<file path="src/rtl/legv8_pkg.sv">
// Shared LEGv8 control definitions: opcode constants, ALUOp encodings,
// controller state and opcode-class enums.
package legv8_pkg;

  localparam logic [10:0] OPC_LDUR   = 11'b11111000010;
  localparam logic [10:0] OPC_STUR   = 11'b11111000000;
  localparam logic [7:0]  OPC_CBZ_HI = 8'b10110100;
  localparam logic [10:0] OPC_ADD    = 11'b10001011000;
  localparam logic [10:0] OPC_SUB    = 11'b11001011000;
  localparam logic [10:0] OPC_AND    = 11'b10001010000;
  localparam logic [10:0] OPC_ORR    = 11'b10101010000;

  localparam logic [1:0] ALUOP_ADD   = 2'b00;
  localparam logic [1:0] ALUOP_PASSB = 2'b01;
  localparam logic [1:0] ALUOP_RTYPE = 2'b10;

  typedef enum logic [3:0] {
    FETCH   = 4'd0,
    DECODE  = 4'd1,
    EXEC_R  = 4'd2,
    MEM_ADR = 4'd3,
    MEM_RD  = 4'd4,
    MEM_WB  = 4'd5,
    MEM_WR  = 4'd6,
    BRANCH  = 4'd7,
    TRAP    = 4'd8
  } state_t;

  typedef enum logic [2:0] {
    R       = 3'd0,
    LDUR    = 3'd1,
    STUR    = 3'd2,
    CBZ     = 3'd3,
    ILLEGAL = 3'd4
  } opclass_t;

  // A store only retires once memory accepts the write.
  function automatic logic retires(input state_t s, input logic mem_ready);
    logic r;
    case (s)
      EXEC_R:  r = 1'b1;
      MEM_WB:  r = 1'b1;
      BRANCH:  r = 1'b1;
      MEM_WR:  r = mem_ready;
      default: r = 1'b0;
    endcase
    return r;
  endfunction

endpackage

</file>
<file path="src/rtl/multicycle_ctrl_opclass_dec.sv">
// Opcode classifier: maps IR[31:21] onto the instruction class used by
// the multicycle controller.
module opclass_dec
  import legv8_pkg::*;
(
  input  logic [10:0] Op,
  output opclass_t    opclass
);

  // Pure decode of the registered opcode field
  always_comb begin
    opclass = ILLEGAL;
    casez (Op)
      OPC_LDUR:              opclass = LDUR;
      OPC_STUR:              opclass = STUR;
      {OPC_CBZ_HI, 3'b???}:  opclass = CBZ;
      OPC_ADD:               opclass = R;
      OPC_SUB:               opclass = R;
      OPC_AND:               opclass = R;
      OPC_ORR:               opclass = R;
      default:               opclass = ILLEGAL;
    endcase
  end

endmodule

</file>
<file path="src/rtl/multicycle_ctrl.sv">
// LEGv8 multicycle controller: sequences the datapath over one shared
// variable-latency memory port, counts retired instructions, traps on bad opcodes.
module multicycle_ctrl
  import legv8_pkg::*;
(
  input  logic        clk,
  input  logic        reset,
  input  logic [10:0] Op,
  input  logic        Zero,
  input  logic        mem_ready,
  output logic        MemReq,
  output logic        MemWrite,
  output logic        IorD,
  output logic        IRWrite,
  output logic        PCWrite,
  output logic        PCSrc,
  output logic        Reg2Loc,
  output logic        ALUSrc,
  output logic        MemtoReg,
  output logic        RegWrite,
  output logic [1:0]  ALUOp,
  output logic        illegal,
  output logic [31:0] instret
);

  state_t      state_r;
  state_t      next_s;
  opclass_t    opclass_s;
  logic        retire_s;
  logic        illegal_r;
  logic [31:0] instret_r;

  logic        mem_req_s, mem_write_s, iord_s, ir_write_s, pc_write_s, pc_src_s;
  logic        reg2loc_s, alu_src_s, memto_reg_s, reg_write_s;
  logic [1:0]  alu_op_s;

  opclass_dec u_dec (
    .Op      (Op),
    .opclass (opclass_s)
  );

  assign retire_s = retires(state_r, mem_ready);

  // Next-state selection; memory states hold until mem_ready
  always_comb begin
    next_s = state_r;
    case (state_r)
      FETCH: begin
        if (mem_ready) next_s = DECODE;
        else           next_s = FETCH;
      end
      DECODE: begin
        case (opclass_s)
          R:       next_s = EXEC_R;
          LDUR:    next_s = MEM_ADR;
          STUR:    next_s = MEM_ADR;
          CBZ:     next_s = BRANCH;
          default: next_s = TRAP;
        endcase
      end
      EXEC_R:  next_s = FETCH;
      MEM_ADR: begin
        if (opclass_s == STUR) next_s = MEM_WR;
        else                   next_s = MEM_RD;
      end
      MEM_RD: begin
        if (mem_ready) next_s = MEM_WB;
        else           next_s = MEM_RD;
      end
      MEM_WB:  next_s = FETCH;
      MEM_WR: begin
        if (mem_ready) next_s = FETCH;
        else           next_s = MEM_WR;
      end
      BRANCH:  next_s = FETCH;
      TRAP:    next_s = TRAP;
      default: next_s = FETCH;
    endcase
  end

  // State register
  always_ff @(posedge clk or negedge reset) begin
    if (!reset) state_r <= FETCH;
    else        state_r <= next_s;
  end

  // Retired-instruction counter, wraps silently
  always_ff @(posedge clk or negedge reset) begin
    if (!reset)        instret_r <= 32'd0;
    else if (retire_s) instret_r <= instret_r + 32'd1;
    else               instret_r <= instret_r;
  end

  // Sticky illegal flag, raised as DECODE commits to TRAP
  always_ff @(posedge clk or negedge reset) begin
    if (!reset)                                     illegal_r <= 1'b0;
    else if (state_r == DECODE && opclass_s == ILLEGAL) illegal_r <= 1'b1;
    else                                            illegal_r <= illegal_r;
  end

  // Moore output decode; IRWrite/PCWrite also follow mem_ready and Zero
  always_comb begin
    mem_req_s   = 1'b0;
    mem_write_s = 1'b0;
    iord_s      = 1'b0;
    ir_write_s  = 1'b0;
    pc_write_s  = 1'b0;
    pc_src_s    = 1'b0;
    reg2loc_s   = 1'b0;
    alu_src_s   = 1'b0;
    memto_reg_s = 1'b0;
    reg_write_s = 1'b0;
    alu_op_s    = ALUOP_ADD;
    case (state_r)
      FETCH: begin
        mem_req_s  = 1'b1;
        ir_write_s = mem_ready;
        pc_write_s = mem_ready;
      end
      EXEC_R: begin
        alu_op_s    = ALUOP_RTYPE;
        reg_write_s = 1'b1;
      end
      MEM_ADR: begin
        alu_src_s = 1'b1;
        if (opclass_s == STUR) reg2loc_s = 1'b1;
        else                   reg2loc_s = 1'b0;
      end
      MEM_RD: begin
        mem_req_s = 1'b1;
        iord_s    = 1'b1;
      end
      MEM_WB: begin
        memto_reg_s = 1'b1;
        reg_write_s = 1'b1;
      end
      MEM_WR: begin
        mem_req_s   = 1'b1;
        mem_write_s = 1'b1;
        iord_s      = 1'b1;
        reg2loc_s   = 1'b1;
      end
      BRANCH: begin
        reg2loc_s  = 1'b1;
        alu_op_s   = ALUOP_PASSB;
        pc_write_s = Zero;
        pc_src_s   = 1'b1;
      end
      default: begin
        mem_req_s = 1'b0;
      end
    endcase
  end

  // Reset low forces every control inactive even though the state sits in FETCH
  assign MemReq   = mem_req_s   & reset;
  assign MemWrite = mem_write_s & reset;
  assign IorD     = iord_s      & reset;
  assign IRWrite  = ir_write_s  & reset;
  assign PCWrite  = pc_write_s  & reset;
  assign PCSrc    = pc_src_s    & reset;
  assign Reg2Loc  = reg2loc_s   & reset;
  assign ALUSrc   = alu_src_s   & reset;
  assign MemtoReg = memto_reg_s & reset;
  assign RegWrite = reg_write_s & reset;
  assign ALUOp    = alu_op_s    & {2{reset}};
  assign illegal  = illegal_r;
  assign instret  = instret_r;

endmodule
</file>
<file path="config.mk">
export PLATFORM = ihp-sg13g2
export DESIGN_NAME = multicycle_ctrl
export DESIGN_NICKNAME = d
export VERILOG_FILES = /design/src/rtl/legv8_pkg.sv /design/src/rtl/multicycle_ctrl_opclass_dec.sv /design/src/rtl/multicycle_ctrl.sv
export SDC_FILE = /design/constraint.sdc
export NUM_CORES = 1
export LEC_CHECK = 0
export BUFFER_PORTS_ARGS = -buffer_cell sg13g2_buf_2
export CAP_MARGIN = 20
export CORE_MARGIN = 20
export CORE_UTILIZATION = 30
export CTS_CLUSTER_SIZE = 4
export DETAILED_ROUTE_END_ITERATION = 12
export PLACE_DENSITY_LB_ADDON = 0.05
export RECOVER_POWER = 50
export SKIP_CTS_REPAIR_TIMING = 1
export SLEW_MARGIN = 0
export SYNTH_ARGS = -nofsm -noshare
export SYNTH_HDL_FRONTEND = slang
export SYNTH_SLANG_ARGS = --single-unit
export TNS_END_PERCENT = 50
</file>
<file path="constraint.sdc">
create_clock -name clk -period 1.5 [get_ports clk]
set_input_delay 0.3 -clock clk [delete_from_list [all_inputs] [get_ports clk]]
set_output_delay 0.3 -clock clk [all_outputs]
set_load 0.01 [all_outputs]
</file>
==> flow_summary.json, run 1 <==
{
  "ys_ff_latch": 37,
  "ir_drop_mv": 3.465,
  "skew_ps": 4.950,
  "combinationalPowerShare_pct": 12.4,
  "final_layout_size_suffix_gt1_share_pct": 19.33,
  "p_int_uw": 1782,
  "setup_tns_ps": 0,
  "wl_metal2_mm": 3.435,
  "wl_metal4_um": 26,
  "startpoint_type": "flop",
  "dr_wl_metal3_mm": 3.352,
  "port-buffer-count": 59,
  "tritoncts": "built",
  "worstPathMaxFanout": 7,
  "cts_buffers": 9,
  "reg2reg_from": "instret[3]$_DFFE_PN0P_",
  "drv_cap": 0,
  "endpoint_kind": "output pin",
  "grt_usage_pct": 4.423,
  "place_congestion": 0.5384,
  "netlist_top_cells_count": "37 x dfrbpq_1, 26 x xnor2_1, 17 x nand2_1",
  "power_density_mw_per_mm2": 535.0,
  "routedWlPerCell_um": 25.33,
  "synthMuxAreaShare_pct": 0.5269,
  "cp.arrival_ps": 1080,
  "core_area_mm2": 0.01088,
  "synth-seq-area-share_pct": 52.63,
  "status": "completed",
  "hold_class": "reg -> reg",
  "yosys.area.top_type_share_pct": 52.63,
  "clkSinkCount": 37,
  "nWellTaps": 0,
  "synth_top_cell_by_area": "dfrbpq_1",
  "period_needed_ps": 1381,
  "clock_latency_ps": 220,
  "clockPowerShare_pct": 20.2,
  "n_antenna_cell": 0,
  "fp.dieH_um": 147.1,
  "leakage_uw": 0.4342,
  "synth_xor_area_share_pct": 13.49,
  "synthDistinctLibCells": 29,
  "hold_violations": 0,
  "die_area_mm2": 0.02165,
  "synth_ff_type": "dfrbpq_1",
  "path_clk_slew_ps": 40,
  "pwr-share-seq_pct": 67.3,
  "slew_violations": 0,
  "dp_hpwl_mm": 5.465,
  "antenna_found_initial": 0,
  "nets": 283,
  "rows": 27,
  "worst_pin_slew_ps": 359.1,
  "routed_wl_mm": 6.815,
  "syn_to_final_growth_pct": 19.81,
  "setup_viol": 0,
  "finalNonFillerCells": 269,
  "setup.worst_path.start": "state_r[2]$_DFF_PN0_",
  "synth_warnings": 1,
  "rsz0062_at_grt": "false",
  "relSlewSlack_pct": 85.68,
  "viasPerCell": 5.584,
  "fanout_violations": 0,
  "highest_layer": "Metal4",
  "drt_iter0_markers": 42,
  "yosysMostFrequentCell": "dfrbpq_1",
  "ant_nets": 0,
  "h-tree-depth": 3,
  "syn_area_mm2": 0.003444,
  "clk_path_buf_depth": 2,
  "switchingPower_uw": 424.9,
  "dp_cells": 257,
  "fin_crit_sh_pct": 92.09,
  "clockRootBuffer": "buf_4",
  "max_freq_ghz": 0.7239,
  "postSynthAreaPerCell_um2": 18.03,
  "synth_area_leaders": "dfrbpq_1 53%, xnor2_1 11%, nand4_1 4.7%, nand2_1 3.6%, nor2_1 3.2%",
  "overflow": 0,
  "synth_compound_area_share_pct": 3.267,
  "ios": 60,
  "netSwitchingFraction_pct": 19.25,
  "drcViolationCount": 0,
  "min_from": "instret[31]$_DFFE_PN0P_",
  "synth_comb_area_leader": "simple AND/OR/NAND/NOR gates",
  "grt_pass1_wl_mm": 10.72,
  "start_util_pct": 31.66,
  "yosys.area_share.simple_pct": 27.40,
  "synth_nets": 206,
  "die_w_um": 147.1,
  "via_count": 1502,
  "netlist_instances": 191,
  "drt_first_pass_iters": 3,
  "grt_max_degree": 9,
  "path_class": "reg -> out",
  "grt_pass1_vias": 1661,
  "required_ps": 1200,
  "nFillCells": 715
}
==> state kept, by name, summed over array words and instances, names as in the netlist <==
register and flops:
state_r 4, illegal 1, instret 32
==> worst max-delay path, stage by stage (launching register included) <==
cell and delay [ps]:
dfrbpq_1 240, nor2_1 150, nand4_1 160, nor3_2 110, a21oi_1 60, nor2b_1 60, buf_2 90
==> per-layer routing <==
layer / track usage (%) / up-vias
Metal1: - / 835
Metal2: 10.06 / 663
Metal3: 7.864 / 4
Metal4: 0 / 0
Metal5: 0 / -
==> metrics by stage <==
stage / instance area (um^2) / power, uW / utilization [%] / setup WS, ps / hold slack (ps)
floorplan: 3444 / 1664 / - / 273.7 / 285.5
global placement: 4013 / 1796 / 36.90 / 116.3 / 276.5
detailed placement: 4013 / 1793 / 36.90 / 97.32 / 281.7
CTS: 4160 / 2248 / 38.25 / 50.63 / 276.5
global route: 4126 / 2305 / 37.94 / 16.36 / 288.9
finish: 4126 / 2207 / 37.94 / 118.6 / 286.1
==> cell type report <==
class / count / area [um^2] / area share, %
Clock buffer: 9 / 130.6 / 3.166
Clock inverter: 3 / 16.33 / 0.3958
Inverter: 6 / 32.66 / 0.7916
Multi-Input combinational cell: 142 / 1548 / 37.51
Sequential cell: 37 / 1813 / 43.93
Timing Repair Buffer: 72 / 586.1 / 14.20
==> placed cells by master, fill, tap and decap left out, types with 9 or more instances in the layout <==
master	instances
dfrbpq_1	37
buf_1	37
buf_2	35
xnor2_1	26
nand2_1	16
nand4_1	15
nor2_1	14
inv_1	9
nand3_1	9
buf_4	9
==> logic make-up (layout without fill, tap and decap cells) <==
family                 Yosys count  in the layout
AO/OA/AOI/OAI                   11             11
flip-flops                      37             37
multiplexers                     1              1
XOR/XNOR                        32             32
AND/OR/NAND/NOR                 98             98
buffers and inverters           12             90
==> final timing paths <==
check	to	slack [ps]	depth (start not counted)
setup reg to reg	instret[19]$_DFFE_PN0P_	170	6
setup / recovery	Reg2Loc	120	6
hold reg to reg	instret[31]$_DFFE_PN0P_	290	1
hold / removal	instret[31]$_DFFE_PN0P_	290	1
min in group asynchronous	state_r[1]$_DFF_PN0_	350	1
max in group asynchronous	instret[1]$_DFFE_PN0P_	590	3
==> power groups by stage <==
| stage | clock network (uW) | registers (uW) | logic, uW |
|---|---|---|---|
| 2_1_floorplan | 0 | 1510 | 157 |
| 3_3_place_gp | 0 | 1500 | 292 |
| 3_5_place_dp | 0 | 1500 | 288 |
| 4_1_cts | 470 | 1490 | 289 |
| 5_1_grt | 500 | 1500 | 309 |
| 6_report | 446 | 1490 | 275 |
Note: power is estimated with default switching activity, not from simulation.
==> run 2, diff against run 1 <==
==> constraint.sdc (replaced) <==
create_clock -name clk -period 1.5 [get_ports clk]
set_input_delay 0 -clock clk [delete_from_list [all_inputs] [get_ports clk]]
set_output_delay 0 -clock clk [all_outputs]
set_load 0.01 [all_outputs]
==> flow_summary.json, run 2 (synthesis gave the netlist of run 1 again) <==
{
  "place_congestion": 0.5457,
  "antenna_found_initial": 0,
  "seq_area_mm2": 0.001813,
  "ant_nets": 0,
  "worst_pin_slew_ps": 383.8,
  "drcViolationCount": 0,
  "r2r_cells": 6,
  "dp_cells": 256,
  "grt_usage_pct": 4.636,
  "nFillCells": 733,
  "drv_cap": 0,
  "hold_violations": 0,
  "clk_path_buf_depth": 2,
  "ir_drop_mv": 4.528,
  "skew_ps": 4.476,
  "routedWlPerCell_um": 25.90,
  "multiInputGateArea_mm2": 0.001539,
  "rsz0062_at_grt": "false",
  "rows": 27,
  "syn_to_final_growth_pct": 20.34,
  "reg2reg_setup_slack_ps": 130,
  "relSlewSlack_pct": 84.69,
  "hold_depth": 4,
  "clockRootBuffer": "buf_4",
  "largest_reg_flops": 32,
  "power_uw": 2233,
  "cp_slowest_cell": "or4_1",
  "core_area_mm2": 0.01088,
  "grt_pass1_vias": 1706,
  "finalNonFillerCells": 271,
  "crit_path_max_incr_delay_ps": 270,
  "crit_top_cell": "nand4_1",
  "start_util_pct": 31.66,
  "setup_viol": 0,
  "drt_iter0_markers": 53,
  "port-buffer-count": 59,
  "nWellTaps": 0,
  "drt_first_pass_iters": 4,
  "crit_buf_inv": 1,
  "cp.depth": 6,
  "endpoint_kind": "flop",
  "dp_hpwl_mm": 5.599,
  "cp_cell_sequence": "nand4_1 > or4_1 > nor3_2 > buf_2 > nand4_1 > xnor2_1",
  "setup_tns_ps": 0,
  "startpoint_type": "flop",
  "slew_violations": 0,
  "required_ps": 1610,
  "fin_crit_sh_pct": 91.18,
  "via_count": 1539,
  "max_freq_ghz": 0.7311,
  "ios": 60,
  "period_needed_ps": 1368,
  "tritoncts": "built",
  "worstPathMaxFanout": 8,
  "n_antenna_cell": 0,
  "cts_buffers": 9,
  "min_from": "Op[6]",
  "final_layout_size_suffix_gt1_share_pct": 15.50,
  "hold_class": "in -> reg",
  "clock_latency_ps": 230,
  "viasPerCell": 5.679,
  "path_clk_slew_ps": 40,
  "final_cell_mix": "44 x buf_1, 37 x dfrbpq_1, 27 x buf_2",
  "path_class": "reg -> reg",
  "leakage_uw": 0.4286,
  "nets": 285,
  "clkSinkCount": 37,
  "fp.dieH_um": 147.1,
  "grt_max_degree": 9,
  "r2r_end": "instret[28]$_DFFE_PN0P_",
  "die_w_um": 147.1,
  "routed_wl_mm": 7.019,
  "h-tree-depth": 3,
  "power_density_mw_per_mm2": 538.8,
  "fanout_violations": 0,
  "cp.arrival_ps": 1480,
  "overflow": 0,
  "final_common_cell": "buf_1",
  "reg2reg_from": "instret[0]$_DFFE_PN0P_",
  "die_area_mm2": 0.02165,
  "hold_end": "state_r[2]$_DFF_PN0_",
  "status": "completed",
  "grt_pass1_wl_mm": 11.13,
  "cpLargestDelayFamily": "simple AND/OR/NAND/NOR gates"
}
[run 2: changes by cell type in the layout (fill, tap and decap cells not counted), sizes merged]
| cell | delta |
|---|---|
| buf | -1 |
| dlygate4sd3 | +3 |
[run 2: power by group]
group	switching, uW	total, uW	internal (uW)
registers	51.9	1480	1430
logic	166	293	127
clock network	230	456	226
total	448	2230	1780
[run 2: area by class of cell]
cell class                      count  area share, %
Clock inverter                      3         0.3940
Clock buffer                        9          3.152
Multi-Input combinational cell    142          37.13
Timing Repair Buffer               74          14.80
Sequential cell                    37          43.74
Inverter                            6         0.7881
[run 2: tightest hold or removal path: cells and delay by family]
kind                   cells  cell delay (ps)
and+or+nand+nor            1               70
AOI/OAI and AO/OA          1               60
buffers and inverters      2               90
[run 2: through the flow]
| stage | setup WS [ps] | cell area, um^2 | utilization [%] | hold WS [ps] |
|---|---|---|---|---|
| CTS | 66.56 | 4157 | 38.22 | -16.35 |
| detailed placement | 78.56 | 4010 | 36.87 | 222.0 |
| floorplan | 273.7 | 3444 | - | 72.54 |
| global placement | 126.3 | 4010 | 36.87 | 218.1 |
| global route | 18.57 | 4144 | 38.10 | 29.92 |
| finish | 132.3 | 4144 | 38.10 | 17.71 |
[run 2: routing by layer]
layer | GRT usage (%) | vias up | wire, um
Metal1 | - | 840 | -
Metal2 | 10.61 | 697 | 3586
Metal3 | 8.189 | 2 | 3429
Metal4 | 0 | 0 | 4
Metal5 | 0 | - | 0
[run 2: worst max path at each step]
stage	start	to
6_report	instret[0]$_DFFE_PN0P_	instret[28]$_DFFE_PN0P_
3_3_place_gp	instret[0]$_DFFE_PN0P_	instret[26]$_DFFE_PN0P_
4_1_cts	instret[0]$_DFFE_PN0P_	instret[28]$_DFFE_PN0P_
5_1_grt	instret[0]$_DFFE_PN0P_	instret[28]$_DFFE_PN0P_
3_5_place_dp	instret[0]$_DFFE_PN0P_	instret[30]$_DFFE_PN0P_
2_1_floorplan	instret[2]$_DFFE_PN0P_	instret[23]$_DFFE_PN0P_
==> run 3, diff against run 2 <==
==> constraint.sdc (replaced) <==
create_clock -name clk -period 1.4 [get_ports clk]
set_input_delay 0 -clock clk [delete_from_list [all_inputs] [get_ports clk]]
set_output_delay 0 -clock clk [all_outputs]
set_load 0.01 [all_outputs]
==> flow_summary.json, run 3 (synthesis gave the netlist of run 1 again) <==
{
  "grt_pass1_wl_mm": 10.99,
  "setup_tns_ps": 0,
  "startpoint_type": "flop",
  "path_clk_slew_ps": 40,
  "hold_slack_ps": 5.122,
  "cpLargestDelayFamily": "simple AND/OR/NAND/NOR gates",
  "antenna_found_initial": 0,
  "place_congestion": 0.5355,
  "routedWlPerCell_um": 25.09,
  "max_freq_ghz": 0.7922,
  "required_ps": 1510,
  "path_class": "reg -> reg",
  "ios": 60,
  "multiInputGateArea_mm2": 0.001539,
  "wl_metal4_um": 28,
  "nFillCells": 711,
  "power_density_mw_per_mm2": 565.2,
  "leakage_uw": 0.4320,
  "crit_path_max_incr_delay_ps": 220,
  "final_common_cell": "buf_1",
  "grt_max_degree": 9,
  "fp.dieH_um": 147.1,
  "worstPathMaxFanout": 5,
  "seq_area_mm2": 0.001813,
  "ant_nets": 0,
  "hold_violations": 0,
  "port-buffer-count": 59,
  "finalNonFillerCells": 280,
  "worst_pin_slew_ps": 339.4,
  "clkSinkCount": 37,
  "r2r_cells": 6,
  "cp_slowest_cell": "dfrbpq_1",
  "core_area_mm2": 0.01088,
  "die_w_um": 147.1,
  "n_antenna_cell": 0,
  "place_ws_ps": 53.33,
  "worst_slack_ps": 137.7,
  "setup_viol": 0,
  "final_layout_size_suffix_gt1_share_pct": 20.00,
  "drt_first_pass_iters": 4,
  "cp_cell_sequence": "and4_1 > nand4_1 > nor4_2 > buf_2 > nand4_1 > xnor2_1",
  "drcViolationCount": 0,
  "start_util_pct": 31.66,
  "period_needed_ps": 1262,
  "rows": 27,
  "slew_violations": 0,
  "drt_iter0_markers": 65,
  "overflow": 0,
  "cts_buffers": 9,
  "via_count": 1517,
  "dp_cells": 264,
  "endpoint_kind": "flop",
  "dp_hpwl_mm": 5.598,
  "cp.arrival_ps": 1380,
  "h-tree-depth": 3,
  "syn_to_final_growth_pct": 22.87,
  "ir_drop_mv": 5.171,
  "largest_reg_flops": 32,
  "viasPerCell": 5.418,
  "grt_usage_pct": 4.598,
  "status": "completed",
  "cp.depth": 6,
  "tritoncts": "built",
  "drv_cap": 0,
  "nets": 294,
  "dr_wl_metal3_mm": 3.404,
  "power_uw": 2391,
  "die_area_mm2": 0.02165,
  "clockRootBuffer": "buf_4",
  "clock_latency_ps": 230,
  "crit_top_cell": "nand4_1",
  "grt_pass1_vias": 1658,
  "rsz0062_at_grt": "true",
  "fin_crit_sh_pct": 90.16,
  "wl_metal2_mm": 3.594,
  "nWellTaps": 0,
  "relSlewSlack_pct": 86.47,
  "final_cell_mix": "41 x buf_1, 40 x buf_2, 37 x dfrbpq_1",
  "hold_depth": 3,
  "clk_path_buf_depth": 2,
  "skew_ps": 8.049,
  "fanout_violations": 0,
  "routed_wl_mm": 7.026,
  "crit_buf_inv": 1,
  "hold_class": "in -> reg"
}
## run 3: through the flow
stage               instance area (um^2)  utilization, %
floorplan                           3444               -
global placement                    4082           37.54
detailed placement                  4082           37.54
CTS                                 4229           38.89
global route                        4231           38.91
finish                              4231           38.91
## run 3: tightest hold or removal path: stages
cell and delay [ps]:
buf_2 60, nand3b_1 70, o21ai_1 60
## run 3: report_power, final
part / switching [uW] / total, uW / internal [uW]
clock: 245 / 487 / 242
combinational: 173 / 316 / 144
sequential: 54.0 / 1590 / 1530
## run 3: routing by layer
metal / global-route usage [%] / vias up / part of all wire (%)
Metal5: 0 / - / 0
Metal4: 0 / 0 / 0.40
Metal3: 8.091 / 10 / 48
Metal2: 10.57 / 648 / 51
Metal1: - / 859 / -
## run 3: path summary, 6_finish.rpt
| kind | from | to | slack [ps] |
|---|---|---|---|
| max in group asynchronous | reset | instret[6]$_DFFE_PN0P_ | 880 |
| min in group asynchronous | reset | instret[7]$_DFFE_PN0P_ | 220 |
| setup / recovery | instret[10]$_DFFE_PN0P_ | instret[23]$_DFFE_PN0P_ | 140 |
| hold reg to reg | instret[27]$_DFFE_PN0P_ | instret[27]$_DFFE_PN0P_ | 290 |
| hold / removal | Op[5] | state_r[2]$_DFF_PN0_ | 5 |
| setup reg to reg | instret[10]$_DFFE_PN0P_ | instret[23]$_DFFE_PN0P_ | 140 |
## run 3: cell type report
type	instances	share of cell area, %
clock inverters	3	0.3859
multi-input cells	142	36.36
inverters	6	0.7719
repair buffers	83	16.55
flip-flops and latches	37	42.84
clock buffers	9	3.087
